`src/rtl/seg7_pkg.sv`:
```
// Shared seven-segment definitions: segment patterns (bit 6 = g ... bit 0 = a),
// special digit codes and the scan sample layout used by the reader.
package seg7_pkg;

   localparam int NUM_DIGITS = 4;

   localparam logic [6:0] SEG_0 = 7'h3F;
   localparam logic [6:0] SEG_1 = 7'h06;
   localparam logic [6:0] SEG_2 = 7'h5B;
   localparam logic [6:0] SEG_3 = 7'h4F;
   localparam logic [6:0] SEG_4 = 7'h66;
   localparam logic [6:0] SEG_5 = 7'h6D;
   localparam logic [6:0] SEG_6 = 7'h7D;
   localparam logic [6:0] SEG_7 = 7'h07;
   localparam logic [6:0] SEG_8 = 7'h7F;
   localparam logic [6:0] SEG_9 = 7'h6F;

   // Alternate glyphs some drivers emit: 6 without top bar, 7 with hook, 9 without tail.
   localparam logic [6:0] SEG_6_ALT = 7'h7C;
   localparam logic [6:0] SEG_7_ALT = 7'h27;
   localparam logic [6:0] SEG_9_ALT = 7'h67;

   localparam logic [6:0] SEG_BLANK   = 7'h00;
   localparam logic [3:0] DIGIT_BLANK = 4'hF;
   localparam logic [3:0] DIGIT_ERR   = 4'hE;

   typedef struct packed {
      logic [NUM_DIGITS-1:0] sel;
      logic [6:0]            seg;
   } scan_sample_t;

endpackage

```
`src/rtl/seg7_pattern_decode.sv`:
```
// Combinational seven-segment pattern to BCD digit decoder; unknown patterns
// map to DIGIT_ERR with err set, a blank display maps to DIGIT_BLANK.
module seg7_pattern_decode
   import seg7_pkg::*;
(
   input  logic [6:0] seg,
   output logic [3:0] digit,
   output logic       err
);

   always_comb begin
      digit = DIGIT_ERR;
      case (seg)
         SEG_0:                digit = 4'd0;
         SEG_1:                digit = 4'd1;
         SEG_2:                digit = 4'd2;
         SEG_3:                digit = 4'd3;
         SEG_4:                digit = 4'd4;
         SEG_5:                digit = 4'd5;
         SEG_6, SEG_6_ALT:     digit = 4'd6;
         SEG_7, SEG_7_ALT:     digit = 4'd7;
         SEG_8:                digit = 4'd8;
         SEG_9, SEG_9_ALT:     digit = 4'd9;
         SEG_BLANK:            digit = DIGIT_BLANK;
         default:              digit = DIGIT_ERR;
      endcase
      err = (digit == DIGIT_ERR);
   end

endmodule

```
`src/rtl/seg7_scan_reader.sv`:
```
// Reads a multiplexed 4-digit seven-segment display: debounces each scan slot,
// collects a full frame of digits and hands it off over a valid/ready port.
module seg7_scan_reader
   import seg7_pkg::*;
#(
   parameter int STABLE_CYCLES = 4
) (
   input  logic                    clk,
   input  logic                    rst_n,
   input  logic [6:0]              seg,
   input  logic [NUM_DIGITS-1:0]   sel,
   output logic [4*NUM_DIGITS-1:0] out_bcd,
   output logic [NUM_DIGITS-1:0]   out_err,
   output logic                    out_valid,
   input  logic                    out_ready,
   output logic                    overrun
);

   localparam logic [7:0] COMMIT_AT = 8'(STABLE_CYCLES - 1);

   scan_sample_t              samp_p0, samp_p1;
   logic [7:0]                stab_cnt, cnt_now;
   logic                      sel_ok, commit, frame_done;
   logic [3:0]                dec_digit;
   logic                      dec_err;
   logic [NUM_DIGITS-1:0]     seen, slot_err;
   logic [4*NUM_DIGITS-1:0]   slot_bcd;

   seg7_pattern_decode u_decode (
      .seg   (samp_p0.seg),
      .digit (dec_digit),
      .err   (dec_err)
   );

   // Stage p0 -> p1: stability of the registered sample against its predecessor.
   always_comb begin
      sel_ok  = $onehot(samp_p0.sel);
      cnt_now = 8'd0;
      if (sel_ok && (samp_p0 == samp_p1))
         cnt_now = (stab_cnt == 8'hFF) ? stab_cnt : stab_cnt + 8'd1;
      commit     = sel_ok && (cnt_now == COMMIT_AT);
      frame_done = &seen;
   end

   always_ff @(posedge clk) begin
      if (!rst_n) begin
         samp_p0   <= '0;
         samp_p1   <= '0;
         stab_cnt  <= 8'd0;
         seen      <= '0;
         out_bcd   <= '0;
         out_err   <= '0;
         out_valid <= 1'b0;
         overrun   <= 1'b0;
      end else begin
         samp_p0  <= {sel, seg};
         samp_p1  <= samp_p0;
         stab_cnt <= cnt_now;
         // A commit landing in the completion cycle belongs to the next frame.
         seen     <= (frame_done ? '0 : seen) | (commit ? samp_p0.sel : '0);

         if (frame_done) begin
            if (out_valid && !out_ready) begin
               overrun <= 1'b1;
            end else begin
               out_bcd   <= slot_bcd;
               out_err   <= slot_err;
               out_valid <= 1'b1;
            end
         end else if (out_valid && out_ready) begin
            out_valid <= 1'b0;
         end
      end
   end

   // Slot contents are qualified by seen, so they need no reset.
   always_ff @(posedge clk) begin
      for (int i = 0; i < NUM_DIGITS; i++) begin
         if (commit && samp_p0.sel[i]) begin
            slot_bcd[4*i +: 4] <= dec_digit;
            slot_err[i]        <= dec_err;
         end
      end
   end

endmodule

```
`config.mk`:
```
export PLATFORM = asap7
export DESIGN_NAME = seg7_scan_reader
export DESIGN_NICKNAME = d
export VERILOG_FILES = /design/src/rtl/seg7_pkg.sv /design/src/rtl/seg7_pattern_decode.sv /design/src/rtl/seg7_scan_reader.sv
export SDC_FILE = /design/constraint.sdc
export NUM_CORES = 1
export LEC_CHECK = 0
export ABC_AREA = 1
export BUFFER_PORTS_ARGS = -buffer_cell BUFx2_ASAP7_75t_R
export CAP_MARGIN = 10
export CORE_MARGIN = 1
export CORE_UTILIZATION = 40
export CORNER = WC
export DETAILED_ROUTE_END_ITERATION = 7
export GPL_TIMING_DRIVEN = 0
export HOLD_SLACK_MARGIN = 8.0
export PLACE_DENSITY = 0.56
export SYNTH_ARGS = -nofsm -noshare
export SYNTH_HDL_FRONTEND = slang
export SYNTH_SLANG_ARGS = --single-unit
```
`constraint.sdc`:
```
# times in ps, capacitances in fF
create_clock -name clk -period 640 [get_ports clk]
set_input_delay 32 -clock clk [delete_from_list [all_inputs] [get_ports clk]]
set_output_delay 32 -clock clk [all_outputs]
set_load 5 [all_outputs]
```
## After elaboration in Yosys (flattened, before gate mapping)

Index checks and enable logic that the tools add are counted.
W data, S select, Z words.

- Output and inout port bits: 22
- Input port bits: 14
- Bits in registers: 76
- Logic and storage cells: 69

- Multiplexer cells: 8
- Add/subtract/negate cells: 4
- Eq/ne operators: 19
- Reduce and logical (&&, ||, !) cells: 18
- Bitwise gates (word level): 2

Operator list:

| cell | number |
|---|---|
| $eq A7 B7 Y1 const B | 9 |
| $pmux W4 S11 | 1 |
| $mux W8 | 2 |
| $eq A7 B3 Y1 const B | 2 |
| $eq A7 B6 Y1 const B | 2 |
| $eq A11 B11 Y1 | 1 |
| $reduce_and A5 Y1 | 2 |
| $add A8 B1 Y8 const B | 1 |
| $eq A8 B2 Y1 const B | 1 |
| $eq A8 B8 Y1 const B | 1 |
| $logic_and A1 B1 Y1 | 8 |
| $mux W4 | 2 |
| $logic_not A7 Y1 | 1 |
| $reduce_or A2 Y1 | 3 |
| $add A1 B1 Y2 | 2 |
| $eq A4 B4 Y1 const B | 1 |
| $or A4 B4 Y4 | 1 |
| $reduce_and A4 Y1 | 1 |
| $add A2 B2 Y3 | 1 |
| $eq A3 B1 Y1 const B | 1 |
| $mux W1 | 3 |
| $ne A2 B2 Y1 const B | 1 |
| $reduce_and A2 Y1 | 1 |
| $reduce_bool A2 Y1 | 1 |
| 2 further kinds | 2 |

## Longest topological paths before layout

Gate-level depths: netlist of run 1.

- Depth in word-level cells: 9
- Mapped depth: 13
- Gate-level depth less buffers: 11

## Modules after synthesis

Synthesis of run 1 repeated with hierarchy kept, for this count alone.

- Cells, all modules: 478
- Area total of the unflattened synthesis: 60.099 sq um

By module, submodules not included:

| module | area each (sq um) | cells each | instances |
|---|---|---|---|
| seg7_scan_reader | 53.377 | 420 | 1 |
| seg7_pattern_decode | 6.721 | 58 | 1 |

## Worst setup path after synthesis of run 1

No wires, ideal clock.

- Path type: reg-to-reg
- Start point: register samp_p0[2] (netlist name)
- End point: register slot_bcd[0]
- Stages on the path, launching flop included: 12
- Setup time: 29.6 ps
- Slack: 187.1 ps
- Data required time: 610.4 ps
- Arrival: 423.3 ps
- Path buffers: 1
- Cell sequence: DFFHQNx1 XNOR2x2 NAND2x2 NOR2x2 NAND2x2 NOR2x2 NAND2x2 NOR2x1 NAND2x2 BUFx12f OAI21x1 NAND2x2

- Cells in the longest elaborated chain, start to end: 6
- Elaborated cells between the ends (all ways): 24
- Classes of those cells: eq/ne (15); mux (2); reduce/logical (7)

RTL lines:

| item | RTL line | text |
|---|---|---|
| from (decl) | seg7_scan_reader.sv:21 | `scan_sample_t samp_p0, samp_p1;` |
| from (signal assigned) | seg7_scan_reader.sv:56 | `samp_p0 <= {sel, seg};` |
| $eq A11 B11 Y1 | seg7_scan_reader.sv:39 | `if (sel_ok && (samp_p0 == samp_p1))` |
| $logic_and A1 B1 Y1 | seg7_scan_reader.sv:39 |  |
| $mux W8 | seg7_scan_reader.sv:39 |  |
| $eq A8 B2 Y1 | seg7_scan_reader.sv:41 | `commit = sel_ok && (cnt_now == COMMIT_AT);` |
| $logic_and A1 B1 Y1 | seg7_scan_reader.sv:41 |  |
| $logic_and A1 B1 Y1 | seg7_scan_reader.sv:79 | `if (commit && samp_p0.sel[i]) begin` |
| to (signal, indexed assignment) | seg7_scan_reader.sv:80 | `slot_bcd[4*i +: 4] <= dec_digit;` |
| to (decl) | seg7_scan_reader.sv:27 | `logic [4*NUM_DIGITS-1:0] slot_bcd;` |

Parallel ways exist; a longest one is shown, timed or not.
A chain may end at the register's enable or synchronous reset.

## Worst setup path after layout of run 1

- Start point: register samp_p0[5] (netlist name)
- End point: register slot_bcd[8]

The elaborated chain is that of the path after synthesis.

==> reports/qor.yml, run 1 <==
grt:
  m2_usage_pct: 11.85
  grt.m4_usage_pct: 1.905
  grt_busiest_layer: "M3"
  grt_pass1_wl_um: 1543
  grtUsageTotal_pct: 5.753
  grt_max_degree: 11
  gr-usage-m3_pct: 11.93
  grt_pass1_vias: 3492
  grt_overflow: 0
routing:
  drtPass1Iterations: 3
  drc: 0
  ant_nets: 0
  vias: 3510
  vias_per_cell: 5.598
  drtIter0Drc: 43
  wirelength_um: 890
  wl_per_cell_um: 1.419
cts:
  clockBufferDepth: 2
  cts_root_buffer: "BUFx4"
  cts_max_level: 3
  path_clk_slew_ps: 31
  cts_setup_buffers: 0
  numCtsBuffers: 9
  clk_latency_ps: 91
  cts_tree: "built"
  clock-sinks: 76
  cts_repair_resize_count: 0
synthesis:
  synth_top_flop_cell: "DFFHQNx1"
  avgSynthCellArea_um2: 0.1333
  synth.distinct_cells: 33
  syn_area_um2: 62.11
  synth-seq-cells: 76
  synthesis.instances: 466
  yosysSeqAreaShare_pct: 35.68
  synth_fp_nets: 480
  synthArstFlopShare_pct: 0
  ys_warn_count: 1
cells_and_area:
  nNetsFinal: 550
  final_cell_mix: "BUFx2 (90), DFFHQNx1 (76), INVx1 (69)"
  num_antenna_cells: 0
  nFillCells: 767
  final_cells: 627
  fin_util_pct: 46.53
  final_common_cell: "BUFx2"
  drive_gt1_share_pct: 40.41
  area_delta_synth_final_pct: 13.05
  final-seq-area_um2: 22.16
  multi_input_area_um2: 31.78
place:
  dp.final_hpwl_um: 717
  post-place-ws_ps: 155.1
  gp_congestion: 0.5143
  dp_cells: 591
  portBuffers: 35
setup_path:
  cpLargestDelayFamily: "simple AND/OR/NAND/NOR gates"
  cp_common_cell: "NAND2x2"
  crit_buf_inv: 1
  crit_path_start_kind: "flop"
  r2r-start: "samp_p0[5]"
  end_kind: "flop"
  slowest_stage: "DFFHQNx1"
  crit_chain: "XNOR2x2 -> NAND2x2 -> NOR2x2 -> NAND2x2 -> NOR2x2 -> NAND2x2 -> NOR2x1 -> NAND2x2 -> BUFx12f -> OAI21x1 -> NAND2x2"
  setup.worst_path.start: "samp_p0[5]"
  crit_arrival_ps: 554
  crit_type: "flop to flop"
  worstPathMaxFanout: 10
  worst-endpoint-required_ps: 711
  cpPeakStageDelay_ps: 117
run:
  drv_cap: 0
power:
  leakagePower_nw: 918.1
  ir_worst_vdd_mv: 0.8053
  power.density_nw_per_um2: 2778
  p_total_uw: 195.1
sta:
  tightest_slew_ps: 96.46
  setup_viol: 0
  setup-tns-final_ps: 0
  timing.final.ws_setup_ps: 157.0
  post-route-period-util_pct: 75.46
  rsz0062_at_grt: "no"
  fmax_mhz: 2071
  clock_skew_ps: 5.233
  hold_violations: 0
  relSlewSlack_pct: 69.86
  drv_slew: 0
  fin_crit_ps: 483.0
outcome:
  outcome: "complete, no violations"
floorplanning:
  die_area_um2: 209.1
  start_util_pct: 41.16
  ioPinCount: 36
  die_height_um: 14.46
  fp.dieW_um: 14.46
  coreArea_um2: 150.9
  num_rows: 45
min_path:
  worstHoldStart: "out_ready"
  min_path_type: "primary input to flop"
## kinds of logic after synthesis
| group | count (synthesis) | synth area share [%] |
|---|---|---|
| and+or+nand+nor | 197 | 35.87 |
| buffers and inverters | 118 | 13.15 |
| DFF | 76 | 35.68 |
| AOI/OAI and AO/OA | 60 | 11.22 |
| xor gates and xnor gates | 15 | 4.085 |
## repair_timing
action	in CTS	in global routing
endpoints found under the hold margin	13	0
endpoints found under the setup margin	0	0
hold buffers	24	0
## cells in the mapped netlist (3+ instances only)
| cell | instances | area, um^2 |
|---|---|---|
| AND2x2 | 22 | 1.925 |
| AND3x1 | 14 | 1.225 |
| AND4x1 | 3 | 0.3062 |
| AO21x1 | 6 | 0.5249 |
| BUFx12f | 8 | 2.100 |
| BUFx2 | 29 | 2.114 |
| BUFx3 | 3 | 0.2624 |
| DFFHQNx1 | 76 | 22.16 |
| INVx1 | 69 | 3.018 |
| INVx2 | 7 | 0.4082 |
| NAND2x1 | 42 | 3.674 |
| NAND2x2 | 31 | 4.520 |
| NAND3x1 | 25 | 4.010 |
| NOR2x1 | 39 | 3.412 |
| NOR2x2 | 11 | 1.604 |
| NOR3x1 | 4 | 0.6415 |
| OA211x2 | 20 | 2.333 |
| OAI21x1 | 26 | 3.033 |
| XNOR2x1 | 9 | 1.575 |
| XOR2x2 | 4 | 0.6415 |
## worst register-to-register path: cells and delay by family, from the launching register on
| family | cells | stage delay [ps] |
|---|---|---|
| xor gates and xnor gates | 1 | 74 |
| DFF | 1 | 117 |
| buffers and inverters | 1 | 38 |
| AOI/OAI and AO/OA | 1 | 22 |
| and+or+nand+nor | 8 | 212 |
## final cells by class
cell class	count	share of cell area (%)
repair buffers	59	6.125
inverters	76	4.880
multi-input cells	272	45.27
flip-flops and latches	76	31.56
well taps	90	3.738
plain buffers	42	6.748
clock buffers	12	1.682
## where the power goes
group / switching (mW) / internal (mW)
sequential: 0.00113 / 0.111
combinational: 0.0131 / 0.0108
clock: 0.0333 / 0.0244
## state kept, by name, indices dropped and copies added, names as in the netlist, 4 cells and up
register and count:
seen 4, samp_p0 11, samp_p1 11, slot_err 4, out_err 4, slot_bcd 16
out_bcd 16, stab_cnt 8
## per-stage QoR
step	cell area (um^2)	hold WS, ps
after floorplan	62.11	41.63
after global placement	67.29	67.23
after detailed placement	67.29	67.36
after CTS	70.22	11.85
after global routing	70.22	8.599
final	70.22	15.99
## worst paths after layout
kind / slack (ps) / endpoint / cells after the start
max: 157 / slot_bcd[8] / 11
min: 16 / out_valid / 4
max reg2reg: 157 / slot_bcd[8] / 11
min reg2reg: 100 / slot_bcd[2] / 3
## layer usage
| layer | routed length [um] | up-vias |
|---|---|---|
| M1 | - | 1543 |
| M2 | 368 | 1851 |
| M3 | 453 | 90 |
| M4 | 44 | 26 |
| M5 | 24 | 0 |
| M6 | 0 | 0 |
| M7 | 0 | - |
No activity file was read; power rests on OpenSTA's default activity.
==> run 2, diff against run 1 <==
- clock period: 640 -> 459 ps (I/O delays scaled with it)
==> reports/qor.yml, run 2 (synthesis results as in run 1) <==
setup_path:
  cpPeakStageDelay_ps: 94  # was 117 ps
  crit_chain: "BUFx12f -> XNOR2x1 -> NAND2x2 -> NOR2x2 -> NAND2x2 -> NOR2x2 -> NAND2x2 -> NOR2x1 -> NAND2x2 -> BUFx12f -> OAI21x1 -> NAND2x2"  # was XNOR2x2 -> NAND2x2 -> NOR2x2 -> NAND2x2 -> NOR2x2 -> NAND2x2 -> NOR2x1 -> NAND2x2 -> BUFx12f -> OAI21x1 -> NAND2x2
  crit_arrival_ps: 530  # was 554 ps
  worstPathMaxFanout: 10  # unchanged
  crit_path_start_kind: "flop"  # unchanged
  crit_type: "flop to flop"  # unchanged
  slowest_stage: "DFFHQNx1"  # unchanged
  cp_common_cell: "NAND2x2"  # unchanged
  r2r_slack_ps: -0.3  # was 157 ps
  worst-endpoint-required_ps: 530  # was 711 ps
  end_kind: "flop"  # unchanged
routing:
  ant_nets: 0  # unchanged
  wirelength_um: 921  # was 890 um
  wl_m2_um: 374  # was 368 um
  routed-wl-m4_um: 46  # was 44 um
  wl_per_cell_um: 1.408  # was 1.419 um
  route.m3.wl_um: 475  # was 453 um
  vias: 3639  # was 3510
  drtPass1Iterations: 2  # was 3
  drc: 0  # unchanged
  vias_per_cell: 5.564  # was 5.598
  drtIter0Drc: 50  # was 43
power:
  power.density_nw_per_um2: 3785  # was 2778 nW/um^2
  leakagePower_nw: 960.0  # was 918.1 nW
  ir_worst_vdd_mv: 1.129  # was 0.8053 mV
cells_and_area:
  final-seq-area_um2: 22.16  # unchanged
  drive_gt1_share_pct: 43.79  # was 40.41%
  final_cells: 654  # was 627
  fin_area_um2: 72.43  # was 70.22 um^2
  nNetsFinal: 577  # was 550
  top_regs: "out_bcd (16), slot_bcd (16)"  # unchanged
  num_antenna_cells: 0  # unchanged
  final_common_cell: "BUFx2"  # unchanged
  fin_util_pct: 48.00  # was 46.53%
  final_cell_mix: "BUFx2 (114), DFFHQNx1 (76), INVx1 (68)"  # was BUFx2 (90), DFFHQNx1 (76), INVx1 (69)
  nFillCells: 779  # was 767
  area_delta_synth_final_pct: 16.62  # was 13.05%
  multi_input_area_um2: 31.97  # was 31.78 um^2
sta:
  timing.final.ws_setup_ps: -0.2894  # was 157.0 ps
  drv_slew: 0  # unchanged
  fmax_mhz: 2177  # was 2071 MHz
  rsz0062_at_grt: "yes"  # was no
  tightest_slew_ps: 96.19  # was 96.46 ps
  clock_skew_ps: 5.204  # was 5.233 ps
  post-route-period-util_pct: 100.1  # was 75.46%
  setup_viol: 3  # was 0
  fin_crit_ps: 459.3  # was 483.0 ps
  hold_violations: 0  # unchanged
  relSlewSlack_pct: 69.94  # was 69.86%
  fin_hold_ws_ps: 31.85  # was 15.99 ps
cts:
  numCtsBuffers: 9  # unchanged
  cts_tree: "built"  # unchanged
  path_clk_slew_ps: 32  # was 31 ps
  clockBufferDepth: 2  # unchanged
  clk_latency_ps: 91  # about the same
  cts_root_buffer: "BUFx4"  # unchanged
  clock-sinks: 76  # unchanged
  cts_max_level: 3  # unchanged
floorplanning:
  coreArea_um2: 150.9  # unchanged
  ioPinCount: 36  # unchanged
  start_util_pct: 41.16  # unchanged
  die_area_um2: 209.1  # unchanged
  die_height_um: 14.46  # unchanged
  fp.dieW_um: 14.46  # unchanged
  num_rows: 45  # unchanged
min_path:
  min_path_type: "primary input to flop"  # unchanged
grt:
  grt_pass1_vias: 3629  # was 3492
  gr-usage-m3_pct: 12.35  # was 11.93%
  grt.m4_usage_pct: 1.905  # unchanged
  grt_busiest_layer: "M3"  # unchanged
  grt_overflow: 0  # unchanged
  grt_max_degree: 11  # unchanged
  grtUsageTotal_pct: 5.932  # was 5.753%
  grt_pass1_wl_um: 1597  # was 1543 um
  m2_usage_pct: 12.27  # was 11.85%
place:
  post-place-ws_ps: -25.87  # was 155.1 ps
  post_dp_cell_area_um2: 67.29  # unchanged
  gp_congestion: 0.5143  # unchanged
  dp.final_hpwl_um: 717  # unchanged
  portBuffers: 35  # unchanged
  dp_cells: 591  # unchanged
outcome:
  failed_checks: "setup timing"
  outcome: "finished with violations"  # was complete, no violations
run:
  drv_cap: 0  # unchanged
## run 2: cell types whose count changed in the layout (fill, tap and decap cells not counted), sizes merged
| cell | previous run | this run |
|---|---|---|
| BUF | 113 | 140 |
## run 2: layer usage
layer	vias to the layer above	share of wire, %
M5	0	2.7
M7	-	0
M3	87	52
M4	25	5.0
M1	1596	-
M2	1931	41
M6	0	0
## run 2: power breakdown
| group | total (mW) | internal (mW) | switching [mW] | leakage (nW) |
|---|---|---|---|---|
| sequential | 0.157 | 0.155 | 0.00131 | 196 |
| combinational | 0.0366 | 0.0167 | 0.0191 | 745 |
| clock | 0.0807 | 0.0340 | 0.0467 | 18.6 |
| total | 0.274 | 0.206 | 0.0671 | 960 |
## run 2: repair_timing
action                                  in CTS  in global routing
setup buffers                               11                  3
hold endpoints to repair                    14                  0
hold buffers                                37                  0
cloned                                       0                  0
pin swaps                                    3                  5
endpoints found under the setup margin      20                 20
resized for setup                            3                  0
## run 2: area by class of cell
class | count | area share, %
tap | 90 | 3.623
timing repair buffer | 86 | 8.716
buffer | 42 | 6.542
sequential | 76 | 30.60
clock buffer | 12 | 1.630
inverter | 76 | 4.750
multi-input combinational | 272 | 44.14
## run 2: per-stage QoR
stage	TNS, ps	total power [mW]
detailed placement	-498.8	0.1947
global placement	-422.8	0.1943
finish	-0.4002	0.2741
floorplan	0	0.1903
CTS	-1.142	0.2765
global route	-345.6	0.2833
## run 2: worst paths after layout
path | start | end | cells past startpoint
max | samp_p0[10] | slot_err[3] | 12
min | out_ready | out_valid | 5
max reg2reg | samp_p0[10] | slot_err[3] | 12
min reg2reg | slot_bcd[2] | slot_bcd[2] | 3
## run 2: worst max-delay path, delay by kind of cell, from the launching register on
family                    cells  cell delay, ps
AOI/OAI and AO/OA             1              20
buffers and inverters         2              79
xor gates and xnor gates      1              40
DFF                           1              94
and+or+nand+nor               8             198
==> run 3, diff against run 2 <==
- CORE_UTILIZATION: 40 -> 44
- PLACE_DENSITY: 0.56 -> 0.6
==> reports/qor.yml, run 3 (synthesis results as in run 1) <==
grt:
  grtUsageTotal_pct: 6.208  # was 5.932%
  grt_pass1_vias: 3572  # was 3629
  grt_max_degree: 12  # was 11
  grt_pass1_wl_um: 1544  # was 1597 um
  grt_overflow: 0  # unchanged
cells_and_area:
  num_antenna_cells: 0  # unchanged
  fin_util_pct: 52.87  # was 48.00%
  drive_gt1_share_pct: 43.92  # was 43.79%
  top_regs: "out_bcd (16), slot_bcd (16)"  # unchanged
  final-seq-area_um2: 22.16  # unchanged
  nNetsFinal: 577  # unchanged
  multi_input_area_um2: 31.92  # was 31.97 um^2
  fin_area_um2: 72.59  # was 72.43 um^2
  final_common_cell: "BUFx2"  # unchanged
  area_delta_synth_final_pct: 16.88  # was 16.62%
  final_cell_mix: "BUFx2 (116), DFFHQNx1 (76), INVx1 (68)"  # was BUFx2 (114), DFFHQNx1 (76), INVx1 (68)
  nFillCells: 735  # was 779
routing:
  ant_nets: 0  # unchanged
  wirelength_um: 883  # was 921 um
  drc: 0  # unchanged
  vias_per_cell: 5.481  # was 5.564
  vias: 3579  # was 3639
  drtIter0Drc: 27  # was 50
  drtPass1Iterations: 2  # unchanged
  wl_per_cell_um: 1.352  # was 1.408 um
setup_path:
  crit_arrival_ps: 527  # was 530 ps
  worst-endpoint-required_ps: 529  # was 530 ps
  crit_path_start_kind: "flop"  # unchanged
  setup.worst_path.start: "stab_cnt[3]"  # was samp_p0[10]
  worstPathMaxFanout: 10  # unchanged
  crit_type: "flop to flop"  # unchanged
  r2r-start: "stab_cnt[3]"  # was samp_p0[10]
  end_kind: "flop"  # unchanged
cts:
  clk_latency_ps: 91  # about the same
  clock-sinks: 76  # unchanged
  cts_max_level: 3  # unchanged
  clockBufferDepth: 2  # unchanged
  cts_tree: "built"  # unchanged
  path_clk_slew_ps: 34  # was 32 ps
  numCtsBuffers: 9  # unchanged
  cts_root_buffer: "BUFx4"  # unchanged
sta:
  fin_crit_ps: 457.3  # was 459.3 ps
  rsz0062_at_grt: "yes"  # unchanged
  setup_viol: 0  # was 3
  drv_slew: 0  # unchanged
  post-route-period-util_pct: 99.62  # was 100.1%
  clock_skew_ps: 6.357  # was 5.204 ps
  tightest_slew_ps: 94.54  # was 96.19 ps
  hold_violations: 0  # unchanged
  fmax_mhz: 2187  # was 2177 MHz
  relSlewSlack_pct: 70.46  # was 69.94%
power:
  clkPwrFrac_pct: 32.5  # was 29.4%
  power.density_nw_per_um2: 3937  # was 3785 nW/um^2
  p_int_uw: 215.3  # was 206.1 uW
  switching_power_uw: 69.55  # was 67.06 uW
  leakagePower_nw: 965.2  # was 960.0 nW
  sequentialPowerShare_pct: 54.8  # was 57.2%
  pwr-share-comb_pct: 12.7  # was 13.3%
  sw_frac_of_total_pct: 24.33  # was 24.46%
  ir_worst_vdd_mv: 1.716  # was 1.129 mV
place:
  dp.final_hpwl_um: 690.2  # was 717 um
  gp_congestion: 0.5214  # was 0.5143
  post_dp_cell_area_um2: 67.17  # was 67.29 um^2
  portBuffers: 35  # unchanged
min_path:
  min_path_type: "primary input to flop"  # unchanged
  worstHoldStart: "out_ready"  # unchanged
floorplanning:
  die_height_um: 13.88  # was 14.46 um
  ioPinCount: 36  # unchanged
  fp.dieW_um: 13.88  # was 14.46 um
  start_util_pct: 45.24  # was 41.16%
  die_area_um2: 192.7  # was 209.1 um^2
  coreArea_um2: 137.3  # was 150.9 um^2
  num_rows: 43  # was 45
run:
  drv_cap: 0  # unchanged
outcome:
  outcome: "complete, no violations"  # was finished with violations
[run 3: worst paths after layout]
kind | endpoint | slack [ps] | cells after the start
worst max-delay path | slot_err[2] | 2 | 10
worst min-delay path | out_valid | 28 | 5
worst max register to register | slot_err[2] | 2 | 10
worst min register to register | slot_bcd[9] | 99 | 3
[run 3: what timing repair did]
action,CTS,global route
resized for setup,2,0
setup endpoints to repair,20,20
hold buffers,37,0
setup buffers,12,2
pin swaps,4,3
endpoints found under the hold margin,14,0
[run 3: area by class of cell]
| type | count | area share (%) |
|---|---|---|
| repair buffers | 86 | 8.676 |
| flip-flops and latches | 76 | 30.53 |
| multi-input cells | 272 | 43.96 |
| well taps | 86 | 3.455 |
| clock inverters | 1 | 0.1004 |
| inverters | 76 | 4.740 |
| clock buffers | 14 | 2.008 |
| plain buffers | 42 | 6.527 |
[run 3: routing by layer]
layer	wire (um)	vias to the layer above	global-route usage, %
M1	-	1600	-
M2	360	1868	13.00
M3	451	86	12.99
M4	48	25	1.970
M5	22	0	2.247
M6	0	0	0
M7	0	-	0
[run 3: metrics by stage]
step	setup TNS (ps)	power, mW	std cells	worst slack [ps]	hold slack, ps
after CTS	-31.57	0.2887	651	-3.034	24.84
after global routing	-384.5	0.2950	653	-21.52	23.51
after floorplan	0	0.1903	466	6.113	32.58
after detailed placement	-399.4	0.1945	587	-20.48	58.35
final	0	0.2858	653	1.722	28.46
after global placement	-356.4	0.1943	587	-18.57	58.29
[run 3: critical path: stages (launching register included)]
cell	delay, ps
DFFHQNx1	93
NOR2x1	44
NAND2x2	50
BUFx3	39
OAI22x1	32
NAND3x1	37
NOR2x1	27
NAND2x2	34
BUFx12f	37
OAI21x1	20
NAND2x2	20
[run 3: power groups by stage]
stage          Clock, mW  Combinational [mW]  Sequential [mW]
2_1_floorplan          0              0.0274            0.163
3_3_place_gp           0              0.0313            0.163
3_5_place_dp           0              0.0314            0.163
4_1_cts           0.0955              0.0365            0.157
5_1_grt            0.100              0.0381            0.157
6_report          0.0928              0.0362            0.157
